### src/rtl/tdc_spi_reader.sv
// tdc_spi_reader
// SPI master that drains a TDC capture buffer over the flash-pin serial link.
// It frames a read with FLASH_SSB and generates FLASH_SCK. After discarding
// LEAD_BITS lead bits, it assembles WORD_BITS-wide MSB-first words from
// FLASH_MISO and hands them out on a valid/ready stream. While the consumer
// still holds the previous word, SCK is frozen low at the word boundary.
//
// Optional build macro: TDC_READER_SYNC_EN
//   When defined, FLASH_MISO passes through a two-flop synchronizer and each
//   bit is taken two CLK cycles after its SCK falling edge. Needs SCK_DIV >= 3.
module tdc_spi_reader #(
   parameter int WORD_BITS = 32,
   parameter int SCK_DIV   = 4,
   parameter int LEAD_BITS = 1
) (
   input  logic                 CLK,
   input  logic                 RST_N,
   input  logic                 START,
   input  logic [8:0]           NUM_WORDS,
   output logic                 BUSY,
   output logic                 DONE,
   output logic                 FLASH_SCK,
   output logic                 FLASH_SSB,
   input  logic                 FLASH_MISO,
   output logic [WORD_BITS-1:0] WORD_DATA,
   output logic                 WORD_VALID,
   input  logic                 WORD_READY
);

   localparam int DIV_W  = (SCK_DIV > 1) ? $clog2(SCK_DIV) : 1;
   localparam int BIT_W  = (WORD_BITS > 1) ? $clog2(WORD_BITS) : 1;
   localparam int LEAD_W = (LEAD_BITS > 0) ? $clog2(LEAD_BITS + 1) : 1;

   typedef enum logic [2:0] {
      ST_IDLE,
      ST_SETUP,
      ST_HIGH,
      ST_LOW,
      ST_STALL,
      ST_TRAIL,
      ST_FIN
   } state_t;

   state_t               state;
   logic [DIV_W-1:0]     div_cnt;
   logic [BIT_W-1:0]     bit_cnt;
   logic [LEAD_W-1:0]    lead_rem;
   logic [8:0]           word_cnt;
   logic [8:0]           word_target;
   logic [WORD_BITS-1:0] shift_reg;
   logic                 pending;

   logic                 div_last;
   logic                 fall_now;
   logic                 bits_left;
   logic                 load_now;
   logic                 handshake;
   logic                 start_ok;
   logic [8:0]           num_clamped;
   logic                 sample_now;
   logic                 sample_bit;

   // Phase timing, frame progress and stream bookkeeping decoded from state
   always_comb begin
      div_last    = 1'b0;
      fall_now    = 1'b0;
      bits_left   = 1'b0;
      load_now    = 1'b0;
      handshake   = 1'b0;
      start_ok    = 1'b0;
      num_clamped = NUM_WORDS;
      div_last    = (div_cnt == DIV_W'(SCK_DIV - 1));
      fall_now    = (state == ST_HIGH) && div_last;
      bits_left   = (lead_rem != '0) || (word_cnt != word_target);
      load_now    = pending && !WORD_VALID;
      handshake   = WORD_VALID && WORD_READY;
      start_ok    = (state == ST_IDLE) && START && (!WORD_VALID || WORD_READY);
      if (NUM_WORDS > 9'd256) begin
         num_clamped = 9'd256;
      end
   end

`ifdef TDC_READER_SYNC_EN
   logic miso_s1;
   logic miso_s2;
   logic fall_d1;
   logic fall_d2;

   // Resynchronise MISO and delay the sample strobe by the same two cycles
   always_ff @(posedge CLK or negedge RST_N) begin
      if (!RST_N) begin
         miso_s1 <= 1'b0;
         miso_s2 <= 1'b0;
         fall_d1 <= 1'b0;
         fall_d2 <= 1'b0;
      end else begin
         miso_s1 <= FLASH_MISO;
         miso_s2 <= miso_s1;
         fall_d1 <= fall_now;
         fall_d2 <= fall_d1;
      end
   end

   assign sample_now = fall_d2;
   assign sample_bit = miso_s2;
`else
   assign sample_now = fall_now;
   assign sample_bit = FLASH_MISO;
`endif

   // Frame sequencer: SSB/SCK generation, bit/word counting and the holding register
   always_ff @(posedge CLK or negedge RST_N) begin
      if (!RST_N) begin
         state       <= ST_IDLE;
         div_cnt     <= '0;
         bit_cnt     <= '0;
         lead_rem    <= '0;
         word_cnt    <= '0;
         word_target <= '0;
         shift_reg   <= '0;
         pending     <= 1'b0;
         BUSY        <= 1'b0;
         DONE        <= 1'b0;
         FLASH_SCK   <= 1'b0;
         FLASH_SSB   <= 1'b1;
         WORD_DATA   <= '0;
         WORD_VALID  <= 1'b0;
      end else begin
         DONE <= 1'b0;

         if (handshake) begin
            WORD_VALID <= 1'b0;
         end
         if (load_now) begin
            WORD_DATA  <= shift_reg;
            WORD_VALID <= 1'b1;
            pending    <= 1'b0;
         end

         if (sample_now) begin
            if (lead_rem != '0) begin
               lead_rem <= lead_rem - LEAD_W'(1);
            end else begin
               shift_reg <= {shift_reg[WORD_BITS-2:0], sample_bit};
               if (bit_cnt == BIT_W'(WORD_BITS - 1)) begin
                  bit_cnt  <= '0;
                  word_cnt <= word_cnt + 9'd1;
                  pending  <= 1'b1;
               end else begin
                  bit_cnt <= bit_cnt + BIT_W'(1);
               end
            end
         end

         case (state)
            ST_IDLE: begin
               if (start_ok) begin
                  word_target <= num_clamped;
                  word_cnt    <= '0;
                  bit_cnt     <= '0;
                  lead_rem    <= LEAD_W'(LEAD_BITS);
                  div_cnt     <= '0;
                  BUSY        <= 1'b1;
                  if (num_clamped == 9'd0) begin
                     state <= ST_FIN;
                     DONE  <= 1'b1;
                  end else begin
                     state     <= ST_SETUP;
                     FLASH_SSB <= 1'b0;
                  end
               end
            end
            ST_SETUP: begin
               if (div_last) begin
                  div_cnt   <= '0;
                  state     <= ST_HIGH;
                  FLASH_SCK <= 1'b1;
               end else begin
                  div_cnt <= div_cnt + DIV_W'(1);
               end
            end
            ST_HIGH: begin
               if (div_last) begin
                  div_cnt   <= '0;
                  state     <= ST_LOW;
                  FLASH_SCK <= 1'b0;
               end else begin
                  div_cnt <= div_cnt + DIV_W'(1);
               end
            end
            ST_LOW: begin
               if (div_last) begin
                  div_cnt <= '0;
                  if (pending && WORD_VALID) begin
                     state <= ST_STALL;
                  end else if (bits_left) begin
                     state     <= ST_HIGH;
                     FLASH_SCK <= 1'b1;
                  end else begin
                     state <= ST_TRAIL;
                  end
               end else begin
                  div_cnt <= div_cnt + DIV_W'(1);
               end
            end
            ST_STALL: begin
               if (!WORD_VALID) begin
                  div_cnt <= '0;
                  if (bits_left) begin
                     state     <= ST_HIGH;
                     FLASH_SCK <= 1'b1;
                  end else begin
                     state <= ST_TRAIL;
                  end
               end
            end
            ST_TRAIL: begin
               if (div_last) begin
                  div_cnt   <= '0;
                  state     <= ST_FIN;
                  FLASH_SSB <= 1'b1;
                  DONE      <= 1'b1;
               end else begin
                  div_cnt <= div_cnt + DIV_W'(1);
               end
            end
            ST_FIN: begin
               state <= ST_IDLE;
               BUSY  <= 1'b0;
            end
            default: begin
               state <= ST_IDLE;
            end
         endcase
      end
   end

endmodule

### config.mk
export PLATFORM = ihp-sg13g2
export DESIGN_NAME = tdc_spi_reader
export DESIGN_NICKNAME = d
export VERILOG_FILES = /design/src/rtl/tdc_spi_reader.sv
export SDC_FILE = /design/constraint.sdc
export NUM_CORES = 1
export LEC_CHECK = 0
export ABC_AREA = 0
export BUFFER_PORTS_ARGS = -buffer_cell sg13g2_buf_4
export CORE_AREA = 24 24 145 148
export CTS_CLUSTER_SIZE = 7
export DETAILED_ROUTE_END_ITERATION = 10
export DIE_AREA = 0 0 169 172
export GPL_TIMING_DRIVEN = 0
export PLACE_DENSITY_LB_ADDON = 0.2
export SLEW_MARGIN = 20
export SYNTH_ARGS = -nofsm -noshare
export SYNTH_HDL_FRONTEND = slang
export SYNTH_SLANG_ARGS = --single-unit
### constraint.sdc
create_clock -name CLK -period 1.65 [get_ports CLK]
set_input_delay 0.165 -clock CLK [delete_from_list [all_inputs] [get_ports CLK]]
set_output_delay 0.165 -clock CLK [all_outputs]
set_load 0.02 [all_outputs]
# Word-level counts from Yosys, hierarchy flattened
# Cells that the tools add are included.
# classes
n_addsub,4
bitwise,1
mux,51
reduce_logical,24
order_cmp,1
eq_ne,17
# op_table
cell,n
9-bit 2-to-1 mux,6
3-bit 2-to-1 mux,9
5-bit 2-to-1 mux,5
1-bit 2-to-1 mux,22
3-bit case mux with 6 select lines,1
"2-bit inequality test, second input constant",8
6-bit AND reduction,2
"9-bit by 1-bit adder with 9-bit output, second input constant",1
"3-bit equality test, second input constant",3
"9-bit greater-than comparator, second input constant",1
9-bit zero test,1
9-bit inequality test,1
"3-bit by 2-bit equality test with 1-bit output, second input constant",2
1-bit logical AND,6
2-bit 2-to-1 mux,3
1-bit case mux with 2 select lines,3
2-bit case mux with 3 select lines,1
2-bit AND reduction,3
2-bit nonzero test,3
"5-bit by 1-bit adder with 5-bit output, second input constant",1
"5-bit equality test, second input constant",1
1-bit case mux with 4 select lines,1
4-bit AND reduction,1
4-bit nonzero test,1
other kinds (11),12
# word_totals
in_bits,14
reg_bits,99
wordCells,112

# Depth between registers and ports, before layout
# Gate-level depths: netlist of the first run.
# depth
word_depth,6
ltp_mapped,7
mapped_depth_nobuf,5

# Least setup slack after synthesis of the first run
# No wires, ideal clock.
# synth_path
path_type,register -> register
start,reg state[0]
end,reg word_cnt[0]
setup_slack_ns,0.439
synth_period_minus_slack_ns,1.211
required_ns,1.529
arrival_time_ns,1.091
setup_ns,0.121
path_stages_with_launch,7
path_cell_list,dfrbpq_1 -> buf_16 -> or2_1 -> nor4_2 -> nand4_1 -> xor2_1 -> nor2_2
# synth_between
elab_chain_cells,5
word_cells_on_any_way,8
classes_between,1 x eq/ne; 3 x mux; 4 x reduce/logical
# synth_lines
element,line,rtl
from (decl),44,state_t state;
from (signal assigned),114,state <= ST_IDLE;
from (signal assigned),165,state <= ST_FIN;
from (signal assigned),168,state <= ST_SETUP;
3-bit by 2-bit equality test with 1-bit output / 3-bit zero test (equally long branches),"73, 77, 155",
1-bit logical AND (on tied branches),"73, 77",
9-bit 2-to-1 mux / 1-bit logical AND (equally long branches),"140, 77",
9-bit 2-to-1 mux,157,if (start_ok) begin
9-bit 2-to-1 mux (*),155,case (state)
to (signal assigned),147,word_cnt <= word_cnt + 9'd1;
to (decl),48,logic [8:0] word_cnt;
# Mark *: on every way between the ends. The rest lies on a longest branch, timed or not.
# A chain may end at the register's enable or synchronous reset.

# Worst setup path after layout of the first run
# layout_path
start,reg state[0]
end,reg shift_reg[14]
# layout_between
elab_chain_cells,3
# layout_lines
element,line,rtl
3-bit by 2-bit equality test with 1-bit output,73,fall_now = (state == ST_HIGH) && div_last;
1-bit logical AND,73,
2-bit AND reduction (no line),-,
to (signal assigned),144,"shift_reg <= {shift_reg[WORD_BITS-2:0], sample_bit};"
to (decl),50,logic [WORD_BITS-1:0] shift_reg;
# No other way between the ends.

==> run summary, run 1 <==
Ranking of synthesized cells by area -> sg13g2_dfrbpq_1, sg13g2_mux2_1, sg13g2_o21ai_1, sg13g2_nand2_1, sg13g2_xnor2_1
Nature of the critical path endpoint -> register
Remaining antenna violation count -> 0
Count of endpoints failing setup in the final report -> 0
Total routing resource utilization after global routing -> 6.29%
Violation count after the first detailed-route iteration -> 122
Tcrit/Tclk final -> 93.3%
TritonCTS clock tree -> done
Tapcell Cnt -> 0
Min-Delay Startpoint -> NUM_WORDS[3]
Commonest register cell after synthesis -> sg13g2_dfrbpq_1
1st-pass router iterations -> 4
Yosys synthesis warning count -> 1
Die extent in y -> 172 microns
Layout Area Growth over Synthesis -> 19.6%
Number of maximum-capacitance violations -> 0
Storage element area -> 4850 sq um
Reported leakage power -> 396 nW
Starting density of the core -> 53.9%
Library cell with the highest instance count after synthesis -> sg13g2_dfrbpq_1
Shortest clock period the worst path allows after layout -> 1.54 ns
Fraction of layout cells with a size suffix above 1 -> 16.7%
Routability congestion estimate -> 0.503
Hold Violations, Final -> 0
Comb power frac -> 14.7%
Pins over their fanout limit -> 1
Portion of synthesized cell area occupied by the leading cell type -> 61.5%
Worst reg-to-reg path cell count -> 8
Commonest cells post-synth -> sg13g2_dfrbpq_1, sg13g2_mux2_1, sg13g2_nand2_1
Distinct cell type count of the synthesized netlist -> 29
Quantity of I/O buffers inserted on ports -> 50
HP Class -> in -> reg
Largest fanout on the critical path -> 8
Clk_skew -> 0.00531 ns
Worst path top cell family by delay -> buffers and inverters
Number of cells produced by synthesis -> 355
Required time of the critical path -> 1.86 ns
Clk Tree Root Cell -> sg13g2_buf_4
Total area of multi-input combinational cells -> 2860 sq um
Kind of launch point of the worst setup path -> register
Average wire per cell in the routed design -> 27.3 microns
CTS Buffer Depth -> 2
Number of diodes -> 0
Buffer and inverter count on the worst path -> 5
Number of buffers created by CTS -> 17
Worst R2R Setup Slack -> 0.11 ns
Power density over cell area -> 617 nW/um^2
Via count of the first global-routing pass -> 3079
Worst flop-to-flop path startpoint -> state[0]
Setup repair after global routing missed its margin -> false
Internal Power -> 4.63 mW
Row count -> 32
Clock network power share -> 23.0%
Cell with the largest stage delay on the worst path -> sg13g2_dfrbpq_1
Remaining design rule violation count -> 0
Overall overflow remaining after global route -> 0
Maximum clock frequency -> 0.649 GHz
Core Area -> 14600 sq um
Cell depth of the worst hold path -> 3
Sw Ratio -> 20.5%
Drt total wl -> 12.9 mm
Post-layout nets -> 476
Slew at the pin closest to its max-slew limit -> 0.519 ns
Level count of the clock H-tree -> 4
I/O pin total -> 51
Vias -> 2952
Maximum number of pins on one net before global-route repair -> 17
Net Count, Synth -> 369
Worst Path Class, Setup -> reg -> reg
Slew Viols, Final -> 0
Critical-path cell list -> buf_16 > buf_1 > nor2_2 > nand4_1 > buf_1 > buf_2 > buf_1 > mux2_1
Sum of negative setup slack -> 0 ns
Top cell type by total area after synthesis -> sg13g2_dfrbpq_1
Number of clock sinks -> 99
CTS clock-pin slew for the worst setup and hold paths -> 0.04 ns
HPWL Detailed -> 9.84 mm
Outcome -> finished with violations
Worst IR drop on VDD -> 8350 uV
Source-to-sink clock delay at the later pin of the worst-skew pair -> 0.33 ns
Final cell utilization of the core -> 64.5%
Relative slew slack -> 79.3%
Critical path's most frequent cell -> sg13g2_buf_1
Worst min-delay path endpoint -> word_target[3]
Fillers -> 671
Die width -> 169 microns
Violated checks -> max-fanout violations
First-pass GRT wire length -> 20.8 mm
Avg Synthesized Cell Area -> 22.2 sq um
Fraction of the yosys area taken by sequential cells -> 61.5%
Avg Vias per Cell -> 6.24
Slowest stage delay, CP -> 0.20 ns
Combined area of all synthesized cells -> 7890 sq um
Sequential fraction of design power -> 62.2%
Flip-flop and latch count after synthesis -> 99
Critical Path AT -> 1.75 ns
Endpoint of the lowest-slack register-to-register path -> shift_reg[14]
Switching power total -> 1.19 mW
Initial antenna violation count -> 0
Die area -> 29100 sq um
[per-layer routing]
metal,wire length [microns],up-vias,GRT usage [%]
Metal4,427,0,0.142
Metal5,0,-,0
Metal2,6930,1340,16.3
Metal3,5570,71,9.55
Metal1,-,1541,-
[how the worst max path moves through the flow]
stage / startpoint / end / slack, ns / cells past startpoint
after CTS: state[0] / shift_reg[29] / 0.01 / 8
final: state[0] / shift_reg[14] / 0.11 / 8
after global placement: div_cnt[1] / word_cnt[0] / 0.24 / 5
after global routing: state[0] / word_cnt[0] / 0.003 / 8
after detailed placement: state[0] / shift_reg[27] / 0.04 / 8
after floorplan: state[0] / word_cnt[0] / 0.44 / 6
[metrics by stage]
stage / hold slack, ns / instance area [sq um] / instances / setup slack, ns / total power, mW
floorplan: 0.262 / 7890 / 355 / 0.439 / 4.19
global placement: 0.285 / 8610 / 405 / 0.239 / 4.40
detailed placement: 0.288 / 8840 / 436 / 0.0418 / 4.48
CTS: 0.000828 / 9350 / 469 / 0.0138 / 5.82
global route: 0.00796 / 9430 / 473 / 0.00311 / 6.05
finish: 0.0157 / 9430 / 473 / 0.110 / 5.82
[layout by cell type, fill, tap and decap left out, drive strengths merged]
master,netlist,routed
or4,2,2
o21ai,23,23
a21o,1,1
nor2,26,26
nand3,3,3
inv,8,21
nand3b,1,1
dlygate4sd3,0,7
dfrbpq,99,99
a21oi,7,7
buf,14,112
and3,1,1
nand2,27,27
nand4,10,10
nand2b,17,17
nor3,2,2
a22oi,4,4
or3,1,1
xnor2,13,13
xor2,8,8
nor4,2,2
a221oi,4,4
or2,3,3
and4,2,2
mux2,67,67
and2,10,10
[layout make-up]
class	instances	area share [%]
inverters	8	0.462
multi-input cells	234	30.3
plain buffers	14	1.52
clock buffers	17	4.15
clock inverters	13	0.750
repair buffers	88	11.4
flip-flops and latches	99	51.4
[what timing repair did]
action | CTS | global route
hold endpoints to repair | 3 | 4
setup endpoints to repair | 0 | 41
gates resized for setup | 0 | 7
hold buffers | 3 | 4
setup buffers | 0 | 0
[power by group through the flow]
stage                     Combinational (mW)  Clock, mW  Sequential, mW
after floorplan                        0.548          0            3.64
after global placement                 0.752          0            3.65
after detailed placement               0.825          0            3.66
after CTS                              0.835       1.37            3.62
after global routing                   0.947       1.46            3.64
final                                  0.859       1.34            3.63
[cells by family after synthesis]
group / synth area share (%)
AO/OA/AOI/OAI: 4.90
XOR/XNOR: 3.86
buffers and inverters: 2.37
flip-flops: 61.5
multiplexers: 15.4
AND/OR/NAND/NOR: 12.0
[tightest hold or removal path, stage by stage]
cell and delay [ns]:
sg13g2_buf_4 0.06, sg13g2_nand2b_1 0.04, sg13g2_o21ai_1 0.05
Power figures use the tool's default switching activity.
==> inputs of run 2 (changes only) <==
==> constraint.sdc (replaced) <==
create_clock -name CLK -period 1.9 [get_ports CLK]
set_input_delay 0.19 -clock CLK [delete_from_list [all_inputs] [get_ports CLK]]
set_output_delay 0.19 -clock CLK [all_outputs]
set_load 0.02 [all_outputs]
==> run 2 against run 1 <==
The flow still finishes with violations (max-fanout violations). Sequential share of layout area increased by 0.73 points. Critical path depth is the same. Register-to-register slack better by 0.15 ns.
==> run summary, run 2 (synthesis gave the netlist of run 1 again) <==
Required time of the critical path -> 2.12 ns (+0.26 ns)
Initial antenna violation count -> 0 (unchanged)
Number of buffers created by CTS -> 17 (unchanged)
Layout Area Growth over Synthesis -> 17.9%
TritonCTS clock tree -> done
Level count of the clock H-tree -> 4 (unchanged)
Relative slew slack -> 80.1% (+0.76 points)
Maximum clock frequency -> 0.609 GHz (-6.2%)
Violation count after the first detailed-route iteration -> 125 (+2.5%)
Kind of launch point of the worst setup path -> register
Critical path's most frequent cell -> sg13g2_buf_1
Clk Tree Root Cell -> sg13g2_buf_4
Outcome -> finished with violations
Number of maximum-capacitance violations -> 0 (unchanged)
Total routing resource utilization after global routing -> 6.28% (-0.010 points)
Number of clock sinks -> 99 (unchanged)
Starting density of the core -> 53.9% (unchanged)
1st-pass router iterations -> 4 (unchanged)
Row count -> 32 (unchanged)
Number of buffers inserted for hold repair after clock tree synthesis -> 0 (-3)
I/O pin total -> 51 (unchanged)
Nature of the critical path endpoint -> register
Die area -> 29100 sq um (unchanged)
Instance count after placement with tap cells included -> 436 (unchanged)
Busiest metal layer after global routing -> Metal2
Overall power after layout -> 5.03 mW (-14%)
Cell with the largest stage delay on the worst path -> sg13g2_nor2_1
Die width -> 169 microns (unchanged)
Slowest stage delay, CP -> 0.23 ns (+0.03 ns)
Core Area -> 14600 sq um (unchanged)
Avg Vias per Cell -> 6.33 (+1.5%)
Worst path top cell family by delay -> buffers and inverters
Vias -> 2951 (-0.034%)
Clk_skew -> 0.00520 ns (-0.000105 ns)
CTS Buffer Depth -> 2 (unchanged)
Minimum setup slack in the final design -> 0.259 ns (+0.149 ns)
Via count of the first global-routing pass -> 3062 (-0.55%)
First-pass GRT wire length -> 20.7 mm (-0.21%)
Quantity of I/O buffers inserted on ports -> 50 (unchanged)
Buffer and inverter count on the worst path -> 5 (unchanged)
Drt total wl -> 12.8 mm (-0.88%)
Source-to-sink clock delay at the later pin of the worst-skew pair -> 0.33 ns (about the same)
Power density over cell area -> 541 nW/um^2 (-12%)
Worst hold slack after final layout -> 0.0309 ns (+0.0151 ns)
Average wire per cell in the routed design -> 27.5 microns (+0.61%)
Number of diodes -> 0 (unchanged)
Tapcell Cnt -> 0 (unchanged)
Critical Path AT -> 1.86 ns (+0.11 ns)
Metal2 Use GR -> 16.3% (-0.032 points)
Overall overflow remaining after global route -> 0 (unchanged)
Slew Viols, Final -> 0 (unchanged)
Fin cells -> 466 (-1.5%)
Setup WS pre-CTS -> 0.292 ns (+0.250 ns)
Resized cells post-CTS -> 0 (unchanged)
Critical-path cell list -> buf_16 > buf_1 > nor2_1 > nand4_1 > buf_1 > buf_1 > buf_1 > mux2_1
Worst IR drop on VDD -> 8900 uV (+6.6%)
Slew at the pin closest to its max-slew limit -> 0.500 ns (-0.0189 ns)
Routability congestion estimate -> 0.503 (unchanged)
Tcrit/Tclk final -> 86.4% (-6.9 points)
Min-Delay Startpoint -> NUM_WORDS[5]
Post-layout nets -> 469 (-1.5%)
Remaining design rule violation count -> 0 (unchanged)
Metal4 capacity usage during global routing -> 0.142% (unchanged)
Metal3 track demand over resource in global routing -> 9.54% (-0.012 points)
Commonest cells after routing, fill and taps aside -> sg13g2_dfrbpq_1, sg13g2_mux2_1, sg13g2_buf_4
Violated checks -> max-fanout violations
Hold Violations, Final -> 0 (unchanged)
Sum of negative setup slack -> 0 ns (unchanged)
Pins over their fanout limit -> 1 (unchanged)
Most common cell after layout, fill and taps aside -> sg13g2_dfrbpq_1
HPWL Detailed -> 9.84 mm (unchanged)
Maximum number of pins on one net before global-route repair -> 17 (unchanged)
Die extent in y -> 172 microns (unchanged)
Setup repair after global routing missed its margin -> false
CTS clock-pin slew for the worst setup and hold paths -> 0.04 ns (about the same)
HP Class -> in -> reg
Worst flop-to-flop path startpoint -> state[0]
Remaining antenna violation count -> 0 (unchanged)
Critical path launch point -> state[0]
Largest fanout on the critical path -> 8 (unchanged)
Fraction of layout cells with a size suffix above 1 -> 15.5% (-1.3 points)
Reported leakage power -> 401 nW (+1.4%)
Shortest clock period the worst path allows after layout -> 1.64 ns (+0.101 ns)
Worst Path Class, Setup -> reg -> reg
Count of endpoints failing setup in the final report -> 0 (unchanged)
Post-CTS Setup Inserts -> 0 (unchanged)
-- run 2: changes by cell type in the layout (fill, tap and decap cells not counted) --
cell	change
sg13g2_nand2_1	+1
sg13g2_nand2_2	-1
sg13g2_nor2_1	+2
sg13g2_dlygate4sd3_1	-7
sg13g2_buf_1	+4
sg13g2_buf_2	-4
sg13g2_nor2_2	-2
-- run 2: final cells by class --
class | instances | area (sq um)
Buffer | 14 | 143
Timing Repair Buffer | 81 | 951
Clock buffer | 17 | 392
Inverter | 8 | 43.5
Fill cell | 680 | 5330
Sequential cell | 99 | 4850
Multi-Input combinational cell | 234 | 2850
Clock inverter | 13 | 70.8
-- run 2: layer usage --
layer | share of wire, % | up-vias | wire (microns)
Metal3 | 44 | 77 | 5590
Metal5 | 0 | - | 0
Metal2 | 53 | 1344 | 6840
Metal1 | - | 1530 | -
Metal4 | 3.0 | 0 | 390
-- run 2: path summary, 6_finish.rpt --
path / end / slack [ns] / cells after the start
max: shift_reg[29] / 0.26 / 8
min: word_target[5] / 0.03 / 3
min in group asynchronous: word_cnt[4] / 0.24 / 2
min reg2reg: word_target[0] / 0.30 / 2
max in group asynchronous: shift_reg[19] / 0.96 / 5
max reg2reg: shift_reg[29] / 0.26 / 8
-- run 2: through the flow --
| step | cell area [sq um] | util [%] |
|---|---|---|
| final | 9300 | 63.6 |
| after global routing | 9300 | 63.6 |
| after CTS | 9300 | 63.6 |
| after detailed placement | 8840 | 60.4 |
| after global placement | 8610 | 58.9 |
| after floorplan | 7890 | - |
-- run 2: worst min-delay path: cells and delay by family --
kind,cells,cell delay [ns]
buffers and inverters,1,0.06
AOI/OAI and AO/OA,1,0.05
and+or+nand+nor,1,0.04
-- run 2: report_power, final --
part           total [mW]  switching, mW  internal, mW
registers            3.15         0.0962          3.05
clock network        1.17          0.510         0.656
logic               0.722          0.420         0.302
total                5.03           1.03          4.01
==> inputs of run 3 (changes only) <==
--- a/config.mk
+++ b/config.mk
@@ -7,10 +7,10 @@
 export LEC_CHECK = 0
 export ABC_AREA = 0
 export BUFFER_PORTS_ARGS = -buffer_cell sg13g2_buf_4
-export CORE_AREA = 24 24 145 148
+export CORE_AREA = 24 24 140 143
 export CTS_CLUSTER_SIZE = 7
 export DETAILED_ROUTE_END_ITERATION = 10
-export DIE_AREA = 0 0 169 172
+export DIE_AREA = 0 0 164 167
 export GPL_TIMING_DRIVEN = 0
 export PLACE_DENSITY_LB_ADDON = 0.2
 export SLEW_MARGIN = 20
==> run 3 against run 2 <==
Cell area grew 0.62%. Sequential power about the same. Utilization up 7.8 points. Wire length is 1.5% lower. Global-route usage rose by 0.21 points. Clock skew grew 0.0050 ns. Critical path depth is the same. Register-to-register slack hardly changed. The flow still finishes with violations (max-fanout violations). Highest routed layer unchanged. Critical endpoint is now shift_reg[25]. Setup slack gained 0.013 ns. Via count down 1.6%. First-iteration DRC count is 46% higher.
==> run summary, run 3 (synthesis gave the netlist of run 1 again) <==
Routability congestion estimate -> 0.504 (+0.22%)
Critical-path cell list -> buf_16 > buf_1 > nor2_1 > nand4_1 > buf_1 > buf_1 > buf_1 > mux2_1
Vias -> 2904 (-1.6%)
HPWL Detailed -> 9.76 mm (-0.85%)
Most common cell after layout, fill and taps aside -> sg13g2_dfrbpq_1
Core Area -> 13100 sq um (-10%)
Drt total wl -> 12.6 mm (-1.5%)
Maximum clock frequency -> 0.614 GHz (+0.78%)
Worst IR drop on VDD -> 8920 uV (+0.15%)
Metal4 wire len -> 406 microns (+4.1%)
Fin cells -> 469 (+0.64%)
Tapcell Cnt -> 0 (unchanged)
Fraction of layout cells with a size suffix above 1 -> 15.4% (-0.099 points)
Largest fanout on the critical path -> 8 (unchanged)
I/O pin total -> 51 (unchanged)
Post-layout nets -> 472 (+0.64%)
Slowest stage delay, CP -> 0.24 ns (about the same)
Critical path's most frequent cell -> sg13g2_buf_1
Starting density of the core -> 60.1% (+6.2 points)
Count of endpoints failing setup in the final report -> 0 (unchanged)
Remaining antenna violation count -> 0 (unchanged)
Number of buffers created by CTS -> 17 (unchanged)
DRT Metal2 WL -> 6.72 mm (-1.8%)
Slew at the pin closest to its max-slew limit -> 0.461 ns (-0.0388 ns)
Hold Violations, Final -> 0 (unchanged)
Required time of the critical path -> 2.12 ns (about the same)
Minimum setup slack in the final design -> 0.271 ns (+0.0127 ns)
Level count of the clock H-tree -> 4 (unchanged)
Tcrit/Tclk final -> 85.7% (-0.67 points)
Power density over cell area -> 539 nW/um^2 (-0.50%)
Critical Path AT -> 1.85 ns (about the same)
Violated checks -> max-fanout violations
Post-CTS Setup Inserts -> 0 (unchanged)
CTS Buffer Depth -> 2 (unchanged)
Buffer and inverter count on the worst path -> 5 (unchanged)
Worst path top cell family by delay -> buffers and inverters
Sum of negative setup slack -> 0 ns (unchanged)
Nature of the critical path endpoint -> register
Number of maximum-capacitance violations -> 0 (unchanged)
Number of diodes -> 0 (unchanged)
Setup WS pre-CTS -> 0.292 ns (+0.0000570 ns)
Endpoint of the lowest-slack register-to-register path -> shift_reg[25]
Layout Area Growth over Synthesis -> 18.7%
Source-to-sink clock delay at the later pin of the worst-skew pair -> 0.34 ns (about the same)
Worst min-delay path endpoint -> word_target[7]
Total routing resource utilization after global routing -> 6.49% (+0.21 points)
Fillers -> 568 (-16%)
Min-Delay Startpoint -> NUM_WORDS[7]
Worst Path Class, Setup -> reg -> reg
Cell depth of the worst hold path -> 3 (unchanged)
Cell area after placement -> 8830 sq um (about the same)
Avg Vias per Cell -> 6.19 (-2.2%)
Die width -> 164 microns (-3.0%)
Setup repair after global routing missed its margin -> false
First-pass GRT wire length -> 20.5 mm (-1.3%)
Relative slew slack -> 81.6% (+1.5 points)
Clk_skew -> 0.0102 ns (+0.00496 ns)
Violation count after the first detailed-route iteration -> 182 (+46%)
Shortest clock period the worst path allows after layout -> 1.63 ns (-0.0127 ns)
Via count of the first global-routing pass -> 3130 (+2.2%)
Reported leakage power -> 302 nW (-25%)
Number of clock sinks -> 99 (unchanged)
HP Class -> in -> reg
Instance count after placement with tap cells included -> 435 (-0.23%)
Worst reg-to-reg path cell count -> 8 (unchanged)
1st-pass router iterations -> 4 (unchanged)
CTS clock-pin slew for the worst setup and hold paths -> 0.04 ns (about the same)
Commonest cells after routing, fill and taps aside -> sg13g2_dfrbpq_1, sg13g2_mux2_1, sg13g2_buf_4
Resized cells post-CTS -> 0 (unchanged)
Average wire per cell in the routed design -> 26.9 microns (-2.1%)
Slew Viols, Final -> 0 (unchanged)
Worst R2R Setup Slack -> 0.27 ns (about the same)
Routed length on Metal3 -> 5.50 mm (-1.5%)
Kind of launch point of the worst setup path -> register
Remaining design rule violation count -> 0 (unchanged)
Initial antenna violation count -> 0 (unchanged)
Quantity of I/O buffers inserted on ports -> 50 (unchanged)
Row count -> 30 (-6.3%)
Cell with the largest stage delay on the worst path -> sg13g2_nor2_1
Worst flop-to-flop path startpoint -> state[0]
Clk Tree Root Cell -> sg13g2_buf_4
Die extent in y -> 167 microns (-2.9%)
Pins over their fanout limit -> 1 (unchanged)
Overall overflow remaining after global route -> 0 (unchanged)
Maximum number of pins on one net before global-route repair -> 17 (unchanged)
Post-route design area -> 9360 sq um (+0.62%)
Outcome -> finished with violations
Die area -> 27400 sq um (-5.8%)
TritonCTS clock tree -> done
[run 3: report_power, final]
part / internal [mW] / switching [mW]
clock network: 0.656 / 0.509
logic: 0.306 / 0.424
registers: 3.05 / 0.0950
total: 4.01 / 1.03
[run 3: repair_timing]
item,4_1_cts,5_1_grt
hold buffers,0,4
hold endpoints to repair,0,4
setup endpoints to repair,0,0
[run 3: per-layer routing]
layer / share of wire (%) / up-vias / global-route usage [%]
Metal5: 0 / - / 0
Metal4: 3.2 / 0 / 0.0645
Metal3: 44 / 72 / 10.1
Metal2: 53 / 1297 / 16.4
Metal1: - / 1535 / -
[run 3: tightest hold or removal path, cell delays in order]
cell             delay, ns
sg13g2_buf_4          0.06
sg13g2_nand2b_1       0.04
sg13g2_o21ai_1        0.05
[run 3: worst max-delay path by stage]
stage | start | slack [ns] | endpoint | cells past startpoint
detailed placement | state[0] | 0.29 | shift_reg[25] | 8
CTS | state[0] | 0.26 | shift_reg[25] | 8
global route | state[0] | 0.13 | shift_reg[25] | 8
finish | state[0] | 0.27 | shift_reg[25] | 8
global placement | div_cnt[1] | 0.48 | word_cnt[0] | 5
floorplan | state[0] | 0.69 | word_cnt[0] | 6
[run 3: per-stage QoR]
stage               power (mW)  hold WS [ns]  utilization [%]
floorplan                 3.64         0.270                -
global placement          3.81         0.284             65.7
detailed placement        3.89         0.286             67.3
CTS                       5.05        0.0185             70.8
global route              5.23       0.00450             71.3
finish                    5.04        0.0268             71.3
[run 3: layout make-up]
class	count	area (sq um)	area share, %
Sequential cell	99	4850	51.8
Multi-Input combinational cell	234	2850	30.5
Timing Repair Buffer	84	1010	10.8
Clock buffer	17	392	4.19
Buffer	14	143	1.53
Clock inverter	13	70.8	0.756
Inverter	8	43.5	0.465
